<file path="config.mk">
export PLATFORM = asap7
export DESIGN_NAME = led_bar_seq
export DESIGN_NICKNAME = d
export VERILOG_FILES = /design/src/rtl/led_seq_pkg.sv /design/src/rtl/led_step_div.sv /design/src/rtl/led_bar_seq.sv
export SDC_FILE = /design/constraint.sdc
export NUM_CORES = 1
export LEC_CHECK = 0
export ABC_AREA = 1
export BUFFER_PORTS_ARGS = -buffer_cell BUFx2_ASAP7_75t_R
export CORE_ASPECT_RATIO = 0.5
export CORE_MARGIN = 1.5
export CORE_UTILIZATION = 30
export CORNER = TC
export DETAILED_ROUTE_END_ITERATION = 7
export GPL_ROUTABILITY_DRIVEN = 0
export PLACE_DENSITY = 0.6
export SYNTH_ARGS = -nofsm -noshare
export SYNTH_HDL_FRONTEND = slang
export SYNTH_SLANG_ARGS = --single-unit
</file>
<file path="constraint.sdc">
# times in ps, capacitances in fF
create_clock -name clk -period 730 [get_ports clk]
set_input_delay 73 -clock clk [delete_from_list [all_inputs] [get_ports clk]]
set_output_delay 73 -clock clk [all_outputs]
set_load 3 [all_outputs]
</file>
<file path="src/rtl/led_seq_pkg.sv">
// ---------------------------------------------------------------------------
// led_seq_pkg
// Shared types for the LED bar sequencer: the pattern-mode encoding as seen
// on the mode input, the sequencer FSM states, and small mode helpers.
// ---------------------------------------------------------------------------
package led_seq_pkg;

    // Pattern select; MODE_RSVD is treated exactly like MODE_FILL.
    typedef enum logic [1:0] {
        MODE_FILL   = 2'd0,
        MODE_DRAIN  = 2'd1,
        MODE_BOUNCE = 2'd2,
        MODE_RSVD   = 2'd3
    } mode_e;

    // Sequencer FSM states.
    typedef enum logic [1:0] {
        IDLE   = 2'd0,
        RUN_UP = 2'd1,
        RUN_DN = 2'd2,
        DONE   = 2'd3
    } state_e;

    // A drain run starts full and counts down.
    function automatic logic is_drain(input mode_e m);
        return (m == MODE_DRAIN);
    endfunction

    // A bounce run reverses direction at each end instead of finishing.
    function automatic logic is_bounce(input mode_e m);
        return (m == MODE_BOUNCE);
    endfunction

endpackage

</file>
<file path="src/rtl/led_step_div.sv">
// ---------------------------------------------------------------------------
// led_step_div
// Step divider: counts enabled clk cycles and raises tick on the cycle in
// which the count sits at DIV-1, wrapping back to 0 at that edge.
//
// Ports:
//   clk   in   clock, rising edge
//   rst_n in   asynchronous active-low reset (count -> 0)
//   clr   in   synchronous clear, overrides en; suppresses tick
//   en    in   count enable
//   tick  out  step strobe, valid in the cycle before the edge it acts on
// ---------------------------------------------------------------------------
module led_step_div #(
    parameter int DIV = 1
) (
    input  logic clk,
    input  logic rst_n,
    input  logic clr,
    input  logic en,
    output logic tick
);

    // DIV=1 still needs a 1-bit counter; it simply never leaves 0.
    localparam int            CW   = (DIV > 1) ? $clog2(DIV) : 1;
    localparam logic [CW-1:0] LAST = CW'(DIV - 1);

    logic [CW-1:0] cnt_r;

    // Divider count register: clear has priority, wraps at LAST.
    always_ff @(posedge clk or negedge rst_n) begin
        if (!rst_n) begin
            cnt_r <= '0;
        end else if (clr) begin
            cnt_r <= '0;
        end else if (en) begin
            if (cnt_r == LAST) begin
                cnt_r <= '0;
            end else begin
                cnt_r <= cnt_r + CW'(1);
            end
        end else begin
            cnt_r <= cnt_r;
        end
    end

    assign tick = en & ~clr & (cnt_r == LAST);

endmodule

</file>
<file path="src/rtl/led_bar_seq.sv">
// ---------------------------------------------------------------------------
// led_bar_seq
// LED bar sequencer: drives a WIDTH-LED thermometer bar that fills, drains or
// bounces one LED per DIV clk cycles after a button start.
//
// Parameters:
//   WIDTH  number of LEDs (2..32)
//   DIV    clk cycles per LED step (1..65535)
//
// Ports:
//   clk     in   clock, rising edge
//   rst_n   in   asynchronous active-low reset
//   button  in   start/restart (level, sampled each edge, wins over pause)
//   mode    in   [1:0] pattern: 0 fill, 1 drain, 2 bounce, 3 as fill
//   pause   in   freezes divider and level while high
//   led     out  [WIDTH-1:0] thermometer, bit i set iff i < level
//   busy    out  high in RUN_UP / RUN_DN
//   done    out  high in DONE
//
// Build option:
//   LED_BAR_SEQ_AUTOSTART_EN  when defined, reset lands in RUN_UP with fill
//                             latched, so a fill runs without a button press.
//
// All outputs are pure decodes of the state and level registers.
// ---------------------------------------------------------------------------
module led_bar_seq
    import led_seq_pkg::*;
#(
    parameter int WIDTH = 16,
    parameter int DIV   = 1
) (
    input  logic             clk,
    input  logic             rst_n,
    input  logic             button,
    input  logic [1:0]       mode,
    input  logic             pause,
    output logic [WIDTH-1:0] led,
    output logic             busy,
    output logic             done
);

    localparam int            LW      = $clog2(WIDTH + 1);
    localparam logic [LW-1:0] LVL_MAX = LW'(WIDTH);

`ifdef LED_BAR_SEQ_AUTOSTART_EN
    localparam state_e RST_STATE = RUN_UP;
`else
    localparam state_e RST_STATE = IDLE;
`endif

    state_e        state_r;
    state_e        state_s;
    mode_e         mode_r;
    mode_e         mode_s;
    logic [LW-1:0] level_r;
    logic [LW-1:0] level_s;
    logic          div_en_s;
    logic          tick_s;

    // The divider only runs while a run is active and not paused; a button
    // press clears it so the new run starts a full step period from now.
    assign div_en_s = ((state_r == RUN_UP) || (state_r == RUN_DN)) && !pause;

    led_step_div #(
        .DIV (DIV)
    ) u_step_div (
        .clk   (clk),
        .rst_n (rst_n),
        .clr   (button),
        .en    (div_en_s),
        .tick  (tick_s)
    );

    // State, level and latched-mode registers.
    always_ff @(posedge clk or negedge rst_n) begin
        if (!rst_n) begin
            state_r <= RST_STATE;
            mode_r  <= MODE_FILL;
            level_r <= '0;
        end else begin
            state_r <= state_s;
            mode_r  <= mode_s;
            level_r <= level_s;
        end
    end

    // Next-state logic: button restarts from any state; otherwise each tick
    // moves the level one step and turns around or finishes at the ends.
    always_comb begin
        state_s = state_r;
        mode_s  = mode_r;
        level_s = level_r;
        if (button) begin
            mode_s = mode_e'(mode);
            if (is_drain(mode_e'(mode))) begin
                level_s = LVL_MAX;
                state_s = RUN_DN;
            end else begin
                level_s = '0;
                state_s = RUN_UP;
            end
        end else begin
            case (state_r)
                RUN_UP: begin
                    if (tick_s) begin
                        // Saturate at WIDTH; reaching it ends the upward leg.
                        if (level_r < LVL_MAX) begin
                            level_s = level_r + LW'(1);
                        end else begin
                            level_s = level_r;
                        end
                        if (level_r >= (LVL_MAX - LW'(1))) begin
                            state_s = is_bounce(mode_r) ? RUN_DN : DONE;
                        end else begin
                            state_s = RUN_UP;
                        end
                    end else begin
                        level_s = level_r;
                        state_s = state_r;
                    end
                end
                RUN_DN: begin
                    if (tick_s) begin
                        // Saturate at 0; reaching it ends the downward leg.
                        if (level_r > LW'(0)) begin
                            level_s = level_r - LW'(1);
                        end else begin
                            level_s = level_r;
                        end
                        if (level_r <= LW'(1)) begin
                            state_s = is_bounce(mode_r) ? RUN_UP : DONE;
                        end else begin
                            state_s = RUN_DN;
                        end
                    end else begin
                        level_s = level_r;
                        state_s = state_r;
                    end
                end
                IDLE: begin
                    state_s = IDLE;
                end
                DONE: begin
                    state_s = DONE;
                end
                default: begin
                    state_s = IDLE;
                    level_s = '0;
                end
            endcase
        end
    end

    // Output decode: thermometer bar from level, status flags from state.
    always_comb begin
        led = '0;
        for (int i = 0; i < WIDTH; i++) begin
            led[i] = (level_r > LW'(i));
        end
        busy = (state_r == RUN_UP) || (state_r == RUN_DN);
        done = (state_r == DONE);
    end

endmodule

</file>
<file path="asap7_excerpts/config.mk">
# Excerpt of asap7/config.mk
# The design's config.mk overrides what is set with ?=.
export DONT_USE_CELLS          = *x1p*_ASAP7* *xp*_ASAP7*
export DONT_USE_CELLS          += SDF* ICG*
export IO_PLACER_H             ?= M4
export IO_PLACER_V             ?= M5
export PLACE_DENSITY ?= 0.60
export MIN_ROUTING_LAYER       ?= M2
export MIN_CLK_ROUTING_LAYER   ?= M4
export MAX_ROUTING_LAYER       ?= M7
</file>
<file path="asap7_excerpts/tech.lef">
# Excerpt of asap7/lef/asap7_tech_1x_201209.lef
LAYER M2
  TYPE ROUTING ;
  DIRECTION HORIZONTAL ;
  WIDTH 0.018 ;
  PITCH 0.045 0.036 ;
END M2
LAYER M3
  TYPE ROUTING ;
  DIRECTION VERTICAL ;
  PITCH 0.036 ;
  WIDTH 0.018 ;
END M3
LAYER M4
  TYPE ROUTING ;
  DIRECTION HORIZONTAL ;
  PITCH 0.048 ;
  WIDTH 0.024 ;
END M4
LAYER M5
  TYPE ROUTING ;
  DIRECTION VERTICAL ;
  PITCH 0.048 ;
  WIDTH 0.024 ;
END M5
LAYER M6
  TYPE ROUTING ;
  DIRECTION HORIZONTAL ;
  PITCH 0.064 ;
  WIDTH 0.032 ;
END M6
LAYER M7
  TYPE ROUTING ;
  DIRECTION VERTICAL ;
  PITCH 0.064 ;
  WIDTH 0.032 ;
  TYPE ROUTING ;
  DIRECTION VERTICAL ;
END M7
# Excerpt of asap7/lef/asap7sc7p5t_28_R_1x_220121a.lef
SITE asap7sc7p5t
  CLASS CORE ;
  SIZE 0.054 BY 0.270 ;
END asap7sc7p5t
</file>
<file path="asap7_excerpts/setRC.tcl">
# Excerpt of asap7/setRC.tcl
# kohm/um and fF/um, for estimates until the routed wires are extracted.
set_layer_rc -layer M2 -resistance 4.62311E-02 -capacitance 1.84542E-01
set_layer_rc -layer M3 -resistance 3.63251E-02 -capacitance 1.53955E-01
set_layer_rc -layer M4 -resistance 2.03083E-02 -capacitance 1.89434E-01
set_layer_rc -layer M5 -resistance 1.93005E-02 -capacitance 1.71593E-01
set_layer_rc -layer M6 -resistance 1.18619E-02 -capacitance 1.76146E-01
set_layer_rc -layer M7 -resistance 1.25311E-02 -capacitance 1.47030E-01
set_wire_rc -signal -resistance 3.23151E-02 -capacitance 1.73323E-01
set_wire_rc -clock -resistance 5.13971E-02 -capacitance 1.44549E-01
</file>
<file path="asap7_excerpts/cells.lib">
/* An excerpt, not the whole library; the values are those that the flow read. Cells: for some kinds
   of gate, the type with the most instances after synthesis of run 1. It also covers part of the
   worst setup path after layout of run 1. Some of that path's arcs have their delay table, with
   only the index points near the path's slews and loads. Further tables are examples, with their
   first few index points only. All files have the units and conditions of the first. Other cells,
   attributes and tables are omitted. */
/* asap7/lib/NLDM/asap7sc7p5t_AO_RVT_TT_nldm_211120.lib.gz */
library (asap7sc7p5t_AO_RVT_TT_nldm_211120) {
  delay_model : table_lookup;
  capacitive_load_unit (1,ff);
  leakage_power_unit : "1pW";
  time_unit : "1ps";
  voltage_unit : "1V";
  nom_temperature : 25;
  nom_voltage : 0.7;
  operating_conditions (PVT_0P7V_25C) {
    process : 1;
    temperature : 25;
    voltage : 0.7;
  }
  lu_table_template (delay_template_7x7_x1) {
    variable_1 : input_net_transition;
    variable_2 : total_output_net_capacitance;
  }
  power_lut_template (power_template_7x7_x1) {
    variable_1 : input_transition_time;
    variable_2 : total_output_net_capacitance;
  }
  cell (AO21x1_ASAP7_75t_R) {
    area : 0.08748;
    leakage_power () {
      value : 121.333;
    }
    pin (Y) {
      direction : output;
      function : "(A1 * A2) + (B)";
      max_capacitance : 46.08;
      timing () {
        related_pin : "A1";
        timing_sense : positive_unate;
        timing_type : combinational;
        cell_fall (delay_template_7x7_x1) {
          index_1 ("20, 40, 80");
          index_2 ("1.44, 2.88");
          values ( \
            "27.4572, 32.7291", \
            "33.0527, 38.3962", \
            "40.6912, 46.1233" \
          );
        }
      }
      internal_power () {
        related_pin : "B";
        when : "(!A1 * !A2)";
        rise_power (power_template_7x7_x1) {
          index_1 ("5, 10, 20");
          index_2 ("0.72, 1.44, 2.88");
          values ( \
            "0.101072, 0.105126, 0.108445", \
            "0.096912, 0.100737, 0.104178", \
            "0.092836, 0.0960597, 0.100402" \
          );
        }
      }
    }
    pin (A1) {
      direction : input;
      capacitance : 0.556025;
    }
    pin (A2) {
      direction : input;
      capacitance : 0.57002;
    }
    pin (B) {
      direction : input;
      capacitance : 0.570737;
    }
  }
}
/* asap7/lib/NLDM/asap7sc7p5t_INVBUF_RVT_TT_nldm_220122.lib.gz */
library (asap7sc7p5t_INVBUF_RVT_TT_nldm_211120) {
  lu_table_template (delay_template_7x7_x1) {
    variable_1 : input_net_transition;
    variable_2 : total_output_net_capacitance;
  }
  cell (BUFx2_ASAP7_75t_R) {
    area : 0.0729;
    pin (Y) {
      direction : output;
      function : "A";
      max_capacitance : 92.16;
      timing () {
        related_pin : "A";
        timing_sense : positive_unate;
        timing_type : combinational;
        cell_rise (delay_template_7x7_x1) {
          index_1 ("20, 40");
          index_2 ("2.88, 5.76");
          values ( \
            "25.515, 31.5351", \
            "31.04, 37.1229" \
          );
        }
      }
    }
    pin (A) {
      direction : input;
      capacitance : 0.534279;
    }
  }
  cell (INVx1_ASAP7_75t_R) {
    area : 0.04374;
    leakage_power () {
      value : 51.1588;
    }
    pin (Y) {
      direction : output;
      function : "!A";
      max_capacitance : 46.08;
      timing () {
        related_pin : "A";
        timing_sense : negative_unate;
        timing_type : combinational;
        cell_fall (delay_template_7x7_x1) {
          index_1 ("40, 80, 160");
          index_2 ("2.88, 5.76, 11.52");
          values ( \
            "24.5832, 35.049, 53.655", \
            "33.1966, 47.1425, 68.0362", \
            "44.3655, 63.7283, 92.1292" \
          );
        }
      }
    }
    pin (A) {
      direction : input;
      capacitance : 0.619928;
    }
  }
}
/* asap7/lib/NLDM/asap7sc7p5t_SEQ_RVT_TT_nldm_220123.lib */
library (asap7sc7p5t_SEQ_RVT_TT_nldm_220123) {
  lu_table_template (delay_template_7x7) {
    variable_1 : input_net_transition;
    variable_2 : total_output_net_capacitance;
  }
  cell (DFFASRHQNx1_ASAP7_75t_R) {
    area : 0.37908;
    pin (QN) {
      direction : output;
      function : "IQN";
      max_capacitance : 46.08;
      timing () {
        related_pin : "CLK";
        timing_sense : non_unate;
        timing_type : rising_edge;
        cell_fall (delay_template_7x7) {
          index_1 ("10, 20");
          index_2 ("2.88, 5.76, 11.52");
          values ( \
            "68.9454, 82.3745, 103.994", \
            "72.3062, 85.7377, 107.359" \
          );
        }
      }
    }
    pin (CLK) {
      direction : input;
      capacitance : 0.462899;
    }
    pin (D) {
      direction : input;
      capacitance : 0.561679;
    }
    pin (RESETN) {
      direction : input;
      capacitance : 0.73979;
    }
    pin (SETN) {
      direction : input;
      capacitance : 1.07945;
    }
    ff (IQN,IQNN) {
      clear : "!SETN";
      clocked_on : "CLK";
      next_state : "!D";
      preset : "!RESETN";
    }
  }
}
/* asap7/lib/NLDM/asap7sc7p5t_SIMPLE_RVT_TT_nldm_211120.lib.gz */
library (asap7sc7p5t_SIMPLE_RVT_TT_nldm_211120) {
  lu_table_template (delay_template_7x7_x1) {
    variable_1 : input_net_transition;
    variable_2 : total_output_net_capacitance;
  }
  cell (NAND2x1_ASAP7_75t_R) {
    area : 0.08748;
    leakage_power () {
      value : 91.2355;
    }
    pin (Y) {
      direction : output;
      function : "(!A) + (!B)";
      max_capacitance : 46.08;
      timing () {
        related_pin : "B";
        timing_sense : negative_unate;
        timing_type : combinational;
        cell_rise (delay_template_7x7_x1) {
          index_1 ("5, 10, 20");
          index_2 ("0.72, 1.44");
          values ( \
            "8.419, 11.4826", \
            "10.162, 13.1686", \
            "13.3084, 16.7799" \
          );
        }
      }
    }
    pin (A) {
      direction : input;
      capacitance : 0.990183;
    }
    pin (B) {
      direction : input;
      capacitance : 0.990331;
    }
  }
  cell (NOR2x1_ASAP7_75t_R) {
    area : 0.08748;
    leakage_power () {
      value : 82.0628;
    }
    pin (Y) {
      direction : output;
      function : "(!A * !B)";
      max_capacitance : 46.08;
    }
    pin (A) {
      direction : input;
      capacitance : 1.00136;
    }
    pin (B) {
      direction : input;
      capacitance : 1.01718;
    }
  }
}
</file>
* Yosys cells after proc, flatten, opt, wreduce, memory -nomap -nowiden
Cells that the tools add are included.
W data, S select, Z words.
** Word-level totals
- Register bits :: 10
- Bits of input ports :: 6
- Output and inout bits :: 18
** Cells by class
- Add/sub/neg operators :: 3
- Magnitude comparators :: 19
- Equal/unequal tests :: 9
- Mux-type cells :: 19
- Bitwise gates (word level) :: 4
- Reductions and logical operators :: 8
** Operator list (number)
- $gt A5 B4 Y1 const B :: 8
- $mux W5 :: 6
- $gt A5 B3 Y1 const B :: 4
- $mux W2 :: 7
- $gt A5 B1 Y1 const B :: 2
- $gt A5 B2 Y1 const B :: 2
- $pmux W5 S2 :: 1
- $ne A3 B3 Y1 const B :: 3
- $pmux W2 S4 :: 1
- $eq A2 B2 Y1 const B :: 3
- $add A5 B1 Y5 const B :: 1
- $ge A5 B4 Y1 const B :: 1
- $le A5 B1 Y1 const B :: 1
- $lt A5 B5 Y1 const B :: 1
- $reduce_and A5 Y1 :: 1
- $sub A5 B1 Y5 const B :: 1
- $eq A2 B1 Y1 const B :: 2
- $mux W1 :: 4
- $ne A3 B2 Y1 const B :: 1
- $reduce_bool A3 Y1 :: 1
- $and A1 B1 Y1 :: 2
- $logic_not A2 Y1 :: 1
- $not A1 Y1 :: 2
- $reduce_and A2 Y1 :: 1
- other kinds (5) :: 5

* Longest topological paths before layout
Gate-level depths: netlist of run 1.
- Word-level depth :: 8
- Gate-level depth with buffers :: 9
- Gate-level depth less buffers :: 9

* Cells and area by module
A second synthesis of run 1 with hierarchy kept.
** Unflattened totals
- Cells, all modules :: 115
- Area total of the unflattened synthesis :: 13.078 um2
** Modules (own cells, without submodules)
- led_bar_seq :: times used 1, cells each 113, area an instance 12.874 um2, seq. area each 3.412 um2
- led_step_div :: times used 1, cells each 2, area an instance 0.204 um2, seq. area each 0.000 um2

* Least setup slack after synthesis of run 1
OpenSTA, ideal clock, no wires.
- Path type :: reg2reg
- From :: register level_r[0]
- To :: register level_r[1]
- Data arrival time :: 235.7 ps
- Required time :: 702.4 ps
- Path slack :: 466.7 ps
- Cell stages (with the launch flop) :: 8
- Buffers on the path :: 0
- Cell sequence :: DFFASRHQNx1 NAND2x2 NOR2x2 NAND2x2 NAND2x2 AOI21x1 NOR2x1 AOI21x1
** Between the ends
- Elaborated cells between the ends (all ways) :: 13
- Those cells by class :: add/sub (2); order compare (2); eq/ne (2); mux (6); reduce/logical (1)
** RTL lines
- start: declaration :: RTL line led_bar_seq.sv:55 : logic [LW-1:0] level_r;
- start signal: assignment :: RTL line led_bar_seq.sv:83 : level_r <= level_s;
- $gt A5 B1 Y1
- via led[0] :: RTL line led_bar_seq.sv:37 : output logic [WIDTH-1:0] led,
- $ne A3 B3 Y1 (no line)
- $reduce_and A5 Y1 (no line)
The timed path passes the listed nets, and every way through them passes these cells. The select of a mux whose other input is x is not followed.
A chain may end at the register's enable or synchronous reset.

* Worst setup path after layout of run 1
- From :: register level_r[0]
- To :: output led[8]
** Between the ends
- Longest elaborated chain between the ends :: 1
** RTL lines
- $gt A5 B4 Y1 :: RTL line led_bar_seq.sv:158 : led[i] = (level_r > LW'(i));
- end: declaration :: RTL line led_bar_seq.sv:37
Every way passes these cells.

* Use of the excerpt's cells after synthesis of run 1
** Cells by type
- AO21x1 :: number 17, area of all instances 1.487 um2
- NOR2x1 :: number 13, area of all instances 1.137 um2
- NAND2x1 :: number 11, area of all instances 0.962 um2
- INVx1 :: number 11, area of all instances 0.481 um2
- DFFASRHQNx1 :: number 9, area of all instances 3.412 um2
- BUFx2 :: number 2, area of all instances 0.146 um2
- other types (17) :: number 50, area of all instances 5.511 um2
- all cells :: number 113, area of all instances 13.137 um2

* Slew, load and delay along the final worst setup path of run 1
With extracted wires. A load is pins plus wire; the timer also models wire resistance, so a delay can differ from the table's value at that load.
** Start of the path
- Path type :: reg2out
- Launch clock arrival :: 38.8 ps
** Arc by arc
- DFFASRHQNx1 :: arc CLK->QN, edges rise->fall, input wire delay 0.0 ps, input slew 18.3 ps, fanout 4, load capacitance 4.97 fF, cell delay 81.3 ps, output arrival 120.1 ps
- NAND2x2 :: arc A->Y, edges fall->rise, input wire delay 0.4 ps, input slew 54.0 ps, fanout 5, load capacitance 5.84 fF, cell delay 36.1 ps, output arrival 156.6 ps
- INVx1 :: arc A->Y, edges rise->fall, input wire delay 0.6 ps, input slew 41.3 ps, fanout 3, load capacitance 2.99 fF, cell delay 25.1 ps, output arrival 182.3 ps
- AO21x1 :: arc A1->Y, edges fall->fall, input wire delay 0.1 ps, input slew 29.5 ps, fanout 2, load capacitance 1.91 fF, cell delay 31.8 ps, output arrival 214.2 ps
- NAND2x1 :: arc B->Y, edges fall->rise, input wire delay 0.2 ps, input slew 19.1 ps, fanout 1, load capacitance 0.70 fF, cell delay 12.9 ps, output arrival 227.3 ps
- BUFx2 :: arc A->Y, edges rise->rise, input wire delay 0.1 ps, input slew 21.9 ps, fanout 1, load capacitance 3.14 fF, cell delay 26.4 ps, output arrival 253.8 ps
** End of the path
- Data arrival time :: 254.1 ps
- Required time :: 657.0 ps
- Path slack :: 402.9 ps

==> flow_metrics.py, run 1 <==
metrics = {
    "die": {
        "die_h_um": 7.679,
        "rows": 16,
        "ios": 24,
        "initial_core_util_pct": 32.55,
        "dieArea_um2": 94.90,
        "die_w_um": 12.36,
        "coreArea_um2": 40.36,
    },
    "routing": {
        "drc": 0,
        "wire_per_inst_um": 1.528,
        "vias": 982,
        "routed_via_density": 5.580,
        "drt_pass1_iterations": 3,
        "ant_nets": 0,
        "drt_iter0_drc": 12,
        "totalWireLength_um": 269,
    },
    "sta": {
        "timing.setup.tns_ps": 0,
        "hold_violations": 0,
        "period_share_pct": 44.81,
        "final.min_clock_period_ps": 327.1,
        "max_freq_mhz": 3057,
        "slew_viol_final": 0,
        "rsz0062_at_grt": "false",
        "setup_viol": 0,
        "relSlewSlack_pct": 72.21,
        "tightest_slew_ps": 88.94,
        "skew_ps": 2.227,
    },
    "worst_setup_path": {
        "critical_path_class": "flop to primary output",
        "cp.arrival_ps": 254,
        "critPathRequiredTime_ps": 657,
        "start_kind": "flop",
        "crit_path_end_kind": "primary output",
        "crit_path_max_fanout": 5,
        "reg2reg_slack_ps": 443,
    },
    "place": {
        "dp_hpwl_um": 225.3,
        "placed_area_um2": 15.66,
        "io_buffers": 23,
    },
    "power": {
        "p_int_mw": 0.07765,
        "p_sw_share_pct": 55.50,
        "seqPwrFrac_pct": 18.7,
        "p_per_area_nw_per_um2": 10940,
        "p_leak_nw": 10.63,
        "ir_drop_v": 0.002467,
        "combPwrFrac_pct": 75.1,
        "p_switching_mw": 0.09685,
        "clockPowerShare_pct": 6.2,
    },
    "logic_synthesis": {
        "ys_warn_count": 1,
        "synth.distinct_cells": 23,
        "syn_area_um2": 13.14,
        "ys_seq_area_share_pct": 25.97,
        "syn_avg_cell_area_um2": 0.1163,
        "syn_inst": 113,
        "synth.ff_latch_count": 9,
    },
    "cells_and_area": {
        "areaGrowthSynthToFinish_pct": 21.42,
        "nets": 151,
        "drive_gt1_share_pct": 34.72,
        "nFillCells": 232,
        "layout_common_cells": "27 x BUFx2, 17 x AO21x1, 13 x NOR2x1, 11 x INVx1, 11 x NAND2x1",
        "layout_commonest_cell": "BUFx2",
        "finalInstanceArea_um2": 15.95,
        "antenna_cells": 0,
        "fin_util_pct": 39.52,
    },
    "clock_network": {
        "cts.path.max_buffers": 2,
        "cts_root_buf": "BUFx2",
        "cts_made_buffers": 3,
        "postCtsHoldBufs": 0,
        "postCtsSetupRepairBufs": 0,
        "cts.repair.resized": 0,
        "clk-insertion-delay-late_ps": 39,
        "cts_max_level": 1,
        "cts.sinks": 9,
        "cts_tree": "built",
        "path_clk_slew_ps": 19,
    },
    "grt": {
        "grt_first_pass_wirelength_um": 432,
        "grt_use_total_pct": 3.611,
        "grt_max_degree": 13,
        "grt_overflow_total": 0,
        "grt_pass1_vias": 898,
    },
    "run_status": {
        "status": "finished, final reports clean",
    },
    "flow_run": {
        "maxCapViolCount": 0,
    },
    "hold_path": {
        "hold_class": "primary input to asynchronous set/reset pin",
    },
}
worst paths after layout:
kind	from	end	depth (start not counted)
worst max-delay path	level_r[0]	led[8]	5
worst min-delay path	rst_n	level_r[4]	1
worst max register to register	level_r[2]	level_r[1]	7
worst min register to register	level_r[0]	level_r[0]	1
max in group asynchronous	rst_n	level_r[0]	1
min in group clk	mode[0]	mode_r[0]	2
final cells by class:
| class | instances | area [um^2] | area share [%] |
|---|---|---|---|
| multi-input cells | 80 | 8.238 | 51.65 |
| flip-flops and latches | 9 | 3.412 | 21.39 |
| repair buffers | 23 | 1.677 | 10.51 |
| inverters | 19 | 1.006 | 6.307 |
| well taps | 32 | 0.9331 | 5.850 |
| tie cells | 9 | 0.3937 | 2.468 |
| clock buffers | 4 | 0.2916 | 1.828 |
power by group through the flow:
stage | registers [mW] | clock network (mW) | logic (mW)
2_1_floorplan | 0.0321 | 0 | 0.106
3_3_place_gp | 0.0331 | 0 | 0.133
3_5_place_dp | 0.0331 | 0 | 0.133
4_1_cts | 0.0326 | 0.0112 | 0.133
5_1_grt | 0.0334 | 0.0117 | 0.138
6_report | 0.0326 | 0.0109 | 0.131
registers in the layout, summed over array words and instances, names as in the netlist:
signal	count
level_r	5
mode_r	2
state_r	2
layer usage:
metal  vias up  routed length, um  track usage, %
M1         411                  -               -
M2         509                120           8.692
M3          48                115           6.173
M4          14                 20           1.230
M5           0                 13           1.660
M6           0                  0               0
M7           -                  0               0
kinds of logic after synthesis:
family,Yosys count,synth area share [%]
buffers and inverters,23,10.99
AO/OA/AOI/OAI,35,28.08
other,1,0.3330
flip-flops,9,25.97
AND/OR/NAND/NOR,45,34.63
synthesized netlist by cell type:
| cell | count | area (um^2) |
|---|---|---|
| AND2x2 | 6 | 0.5249 |
| AND2x4 | 1 | 0.1458 |
| AND3x1 | 3 | 0.2624 |
| AO21x1 | 17 | 1.487 |
| AOI211x1 | 2 | 0.3499 |
| AOI21x1 | 9 | 1.050 |
| BUFx2 | 2 | 0.1458 |
| BUFx6f | 2 | 0.2916 |
| DFFASRHQNx1 | 9 | 3.412 |
| INVx1 | 11 | 0.4811 |
| INVx2 | 5 | 0.2916 |
| INVx3 | 2 | 0.1458 |
| INVx4 | 1 | 0.08748 |
| NAND2x1 | 11 | 0.9623 |
| NAND2x2 | 6 | 0.8748 |
| NAND3x1 | 1 | 0.1604 |
| NOR2x1 | 13 | 1.137 |
| NOR2x2 | 1 | 0.1458 |
| NOR3x1 | 1 | 0.1604 |
| OA21x2 | 1 | 0.1021 |
| OAI21x1 | 6 | 0.6998 |
| OR3x1 | 2 | 0.1750 |
| TIEHIx1 | 1 | 0.04374 |
worst max-delay path: stages, from the launching register on:
cell and delay [ps]:
DFFASRHQNx1 81, NAND2x2 36, INVx1 25, AO21x1 32, NAND2x1 13, BUFx2 26
metrics by stage:
stage	cells	power (mW)	hold WS (ps)	setup slack [ps]
floorplan	121	0.1384	51.84	466.7
global placement	172	0.1658	73.76	441.4
detailed placement	172	0.1661	72.65	437.9
CTS	176	0.1771	28.87	401.2
global route	176	0.1833	28.37	393.1
finish	176	0.1745	29.66	402.9
Note: power is estimated with default switching activity, not from simulation.
==> inputs of run 2 (changes only) <==
Clock period 730 ps to 310 ps, I/O delays scaled along.
==> run 2 against run 1 <==
Net effect: count of clock-buffer cells in the layout is the same; clock skew increased by 0.15 ps; clock power grew 130%; final area rose by 1.6%; via count is 4.7% higher; critical path type unchanged; highest routed layer unchanged.
==> flow_metrics.py, run 2 (synthesis results as in run 1) <==
metrics = {
    "run_status": {
        "status": "finished, final reports clean",
    },
    "worst_setup_path": {
        "start_kind": "flop",
        "cp_num_buf_inv": 2,
        "critPathRequiredTime_ps": 279,
        "crit_path_end_kind": "primary output",
        "cp_slowest_cell": "DFFASRHQNx1",
        "max_stage_delay_ps": 82,
        "crit_chain": "NAND2x2 -> INVx1 -> AO21x1 -> NAND2x1 -> BUFx2",
        "reg2reg_from": "state_r[1]",
        "crit_path_max_fanout": 5,
        "cp.arrival_ps": 256,
        "crit_family": "flip-flops",
        "setup.worst_path.start": "level_r[0]",
        "critical_path_class": "flop to primary output",
    },
    "sta": {
        "worst_slack_ps": 22.84,
        "setup_viol": 0,
        "max_freq_mhz": 3482,
        "relSlewSlack_pct": 72.75,
        "period_share_pct": 92.63,
        "holdWs_ps": 2.666,
        "hold_violations": 0,
        "slew_viol_final": 0,
        "rsz0062_at_grt": "false",
        "final.min_clock_period_ps": 287.2,
        "timing.setup.tns_ps": 0,
        "tightest_slew_ps": 87.20,
        "skew_ps": 2.380,
    },
    "die": {
        "initial_core_util_pct": 32.55,
        "ios": 24,
        "die_w_um": 12.36,
        "die_h_um": 7.679,
        "rows": 16,
        "dieArea_um2": 94.90,
        "coreArea_um2": 40.36,
    },
    "cells_and_area": {
        "antenna_cells": 0,
        "nets": 154,
        "final_cells": 179,
        "drive_gt1_share_pct": 36.05,
        "fin_util_pct": 40.14,
        "areaGrowthSynthToFinish_pct": 23.30,
        "top_register": "level_r",
        "largest_reg_flops": 5,
        "layout_commonest_cell": "BUFx2",
        "layout_common_cells": "28 x BUFx2, 17 x AO21x1, 13 x NOR2x1, 11 x INVx1, 11 x NAND2x1",
        "top_regs": "level_r: 5 flops, mode_r: 2 flops, state_r: 2 flops",
    },
    "routing": {
        "drc": 0,
        "wl_m3_um": 127,
        "drt_pass1_iterations": 2,
        "wl_m2_um": 121,
        "routed_via_density": 5.743,
        "wire_per_inst_um": 1.564,
        "ant_nets": 0,
        "drt_iter0_drc": 11,
        "m4_length_um": 20,
        "totalWireLength_um": 280,
        "vias": 1028,
    },
    "clock_network": {
        "cts_root_buf": "BUFx2",
        "clk-insertion-delay-late_ps": 39,
        "cts_made_buffers": 3,
        "path_clk_slew_ps": 19,
        "postCtsSetupRepairBufs": 0,
        "cts_tree": "built",
        "cts_max_level": 1,
        "cts.sinks": 9,
        "cts.path.max_buffers": 2,
    },
    "place": {
        "dp_hpwl_um": 236.1,
        "io_buffers": 23,
        "dp_slack_ps": 35.46,
        "dp.cells": 174,
    },
    "grt": {
        "grt_first_pass_wirelength_um": 448,
        "grt_pass1_vias": 959,
        "grt_use_total_pct": 3.754,
        "grt_max_degree": 12,
        "grt_overflow_total": 0,
    },
    "flow_run": {
        "maxCapViolCount": 0,
    },
    "hold_path": {
        "hold_class": "primary input to asynchronous set/reset pin",
    },
    "power": {
        "p_leak_nw": 10.96,
        "ir_drop_v": 0.005801,
        "p_per_area_nw_per_um2": 25860,
    },
}
## run 2: layer usage
| metal | vias up | track usage [%] | share of wire, % |
|---|---|---|---|
| M7 | - | 0 | 0 |
| M6 | 0 | 0 | 0 |
| M5 | 0 | 1.346 | 3.9 |
| M4 | 12 | 1.187 | 7.1 |
| M3 | 43 | 7.207 | 45 |
| M2 | 556 | 8.548 | 43 |
| M1 | 417 | - | - |
## run 2: report_power, final
part           internal, mW  total, mW  switching [mW]
combinational         0.123      0.316           0.194
clock                0.0130     0.0256          0.0126
sequential           0.0520     0.0770          0.0251
## run 2: final cells by class
class | count | area (um^2)
well taps | 32 | 0.9331
multi-input cells | 80 | 8.238
inverters | 19 | 1.006
flip-flops and latches | 9 | 3.412
clock buffers | 4 | 0.2916
fillers | 235 | 24.16
tie cells | 9 | 0.3937
repair buffers | 26 | 1.925
## run 2: final timing paths
path	end	slack, ps	depth (start not counted)
min in group clk	mode_r[1]	12	2
worst min-delay path	level_r[3]	3	2
worst max register to register	level_r[3]	35	8
max in group asynchronous	level_r[4]	292	2
worst max-delay path	led[8]	23	5
worst min register to register	level_r[0]	73	1
## run 2: repair_timing
action                     4_1_cts  5_1_grt
hold buffers                     1        0
hold endpoints to repair         9        0
setup endpoints to repair        0        0
gates resized for setup          0        0
## run 2: per-stage QoR
| step | power (mW) | area (um^2) |
|---|---|---|
| after global placement | 0.3975 | 15.83 |
| after detailed placement | 0.3983 | 15.83 |
| final | 0.4190 | 16.20 |
| after floorplan | 0.3258 | 13.49 |
| after global routing | 0.4390 | 16.20 |
| after CTS | 0.4246 | 16.20 |
==> inputs of run 3 (changes only) <==
Settings changed: PLACE_DENSITY 0.6 to 0.57.
==> run 3 against run 2 <==
Net effect: clock skew increased by 0.38 ps; clock power is 2% higher; via count down 4.7%; highest routed layer unchanged.
==> flow_metrics.py, run 3 (synthesis results as in run 1) <==
metrics = {
    "clock_network": {
        "cts_root_buf": "BUFx2",
        "cts_made_buffers": 3,
        "clk-insertion-delay-late_ps": 40,
        "cts.repair.resized": 0,
        "postCtsSetupRepairBufs": 0,
        "cts_max_level": 1,
        "postCtsHoldBufs": 1,
        "cts_tree": "built",
        "path_clk_slew_ps": 20,
        "cts.sinks": 9,
        "cts.path.max_buffers": 2,
    },
    "sta": {
        "setup_viol": 0,
        "skew_ps": 2.758,
        "slew_viol_final": 0,
        "worst_slack_ps": 24.71,
        "rsz0062_at_grt": "false",
        "timing.setup.tns_ps": 0,
        "hold_violations": 0,
        "final.min_clock_period_ps": 285.3,
        "max_freq_mhz": 3505,
        "relSlewSlack_pct": 72.72,
        "period_share_pct": 92.03,
        "tightest_slew_ps": 87.30,
    },
    "grt": {
        "grt_max_degree": 13,
        "grt_use_total_pct": 3.708,
        "grt_pass1_vias": 952,
        "grt_first_pass_wirelength_um": 448,
        "grt_overflow_total": 0,
    },
    "cells_and_area": {
        "drive_gt1_share_pct": 36.05,
        "layout_commonest_cell": "BUFx2",
        "antenna_cells": 0,
        "largest_reg_flops": 5,
        "nets": 154,
        "fin_util_pct": 40.14,
        "top_register": "level_r",
        "layout_common_cells": "28 x BUFx2, 17 x AO21x1, 13 x NOR2x1, 11 x INVx1, 11 x NAND2x1",
        "top_regs": "level_r: 5 flops, mode_r: 2 flops, state_r: 2 flops",
        "areaGrowthSynthToFinish_pct": 23.30,
    },
    "worst_setup_path": {
        "ff2ff_path_depth": 8,
        "critical_path_class": "flop to primary output",
        "cp_slowest_cell": "DFFASRHQNx1",
        "crit_path_max_fanout": 5,
        "crit_chain": "NAND2x2 -> INVx1 -> AO21x1 -> NAND2x1 -> BUFx2",
        "cp.arrival_ps": 254,
        "critPathRequiredTime_ps": 279,
        "crit_path_end_kind": "primary output",
        "max_stage_delay_ps": 81,
        "start_kind": "flop",
    },
    "hold_path": {
        "hold_class": "primary input to asynchronous set/reset pin",
    },
    "power": {
        "p_per_area_nw_per_um2": 25890,
        "ir_drop_v": 0.007041,
        "p_leak_nw": 10.97,
    },
    "die": {
        "rows": 16,
        "initial_core_util_pct": 32.55,
        "coreArea_um2": 40.36,
        "die_h_um": 7.679,
        "dieArea_um2": 94.90,
        "ios": 24,
        "die_w_um": 12.36,
    },
    "routing": {
        "wl_m2_um": 132,
        "ant_nets": 0,
        "m4_length_um": 15,
        "wire_per_inst_um": 1.559,
        "totalWireLength_um": 279,
        "drt_iter0_drc": 14,
        "routed_via_density": 5.475,
        "vias": 980,
        "drc": 0,
        "drt_pass1_iterations": 3,
        "wl_m3_um": 122,
    },
    "place": {
        "io_buffers": 23,
        "dp_hpwl_um": 234.9,
        "dp_slack_ps": 33.84,
    },
    "run_status": {
        "status": "finished, final reports clean",
    },
    "flow_run": {
        "maxCapViolCount": 0,
    },
}
==> run 3: where the power goes <==
group | switching, mW | leakage (nW) | internal (mW)
logic | 0.196 | 9.16 | 0.123
clock network | 0.0131 | 0.273 | 0.0130
registers | 0.0228 | 1.53 | 0.0519
total | 0.232 | 11.0 | 0.188
==> run 3: path summary, 6_finish.rpt <==
path	slack [ps]	start	to
min in group clk	11	mode[1]	mode_r[1]
worst max-delay path	25	level_r[0]	led[8]
worst max register to register	37	state_r[1]	level_r[3]
worst min register to register	71	level_r[0]	level_r[0]
worst min-delay path	2	rst_n	level_r[1]
max in group asynchronous	292	rst_n	state_r[1]
==> run 3: worst max-delay path, delay by kind of cell (launching register included) <==
family / cells / cell delay, ps
AOI/OAI and AO/OA: 1 / 32
DFF: 1 / 81
buffers and inverters: 2 / 53
and+or+nand+nor: 2 / 47
==> run 3: per-stage QoR <==
stage	power [mW]	std cells	instance area (um^2)	hold slack, ps
6_report	0.4193	179	16.20	1.585
5_1_grt	0.4390	179	16.20	1.380
3_5_place_dp	0.3981	174	15.83	33.93
4_1_cts	0.4242	179	16.20	1.635
3_3_place_gp	0.3974	174	15.83	33.91
2_1_floorplan	0.3258	121	13.49	9.837
==> run 3: layout make-up <==
type	count	area [um^2]
Tap cell	32	0.9331
Sequential cell	9	3.412
Timing Repair Buffer	26	1.925
Clock buffer	4	0.2916
Tie cell	9	0.3937
Multi-Input combinational cell	80	8.238
Inverter	19	1.006
Fill cell	221	24.16
==> run 3: layer usage <==
layer,up-vias,GRT usage (%),share of wire (%)
M7,-,0,0
M6,0,0,0
M5,0,1.166,3.2
M4,15,1.145,5.4
M3,31,6.273,44
M2,517,9.551,47
M1,417,-,-
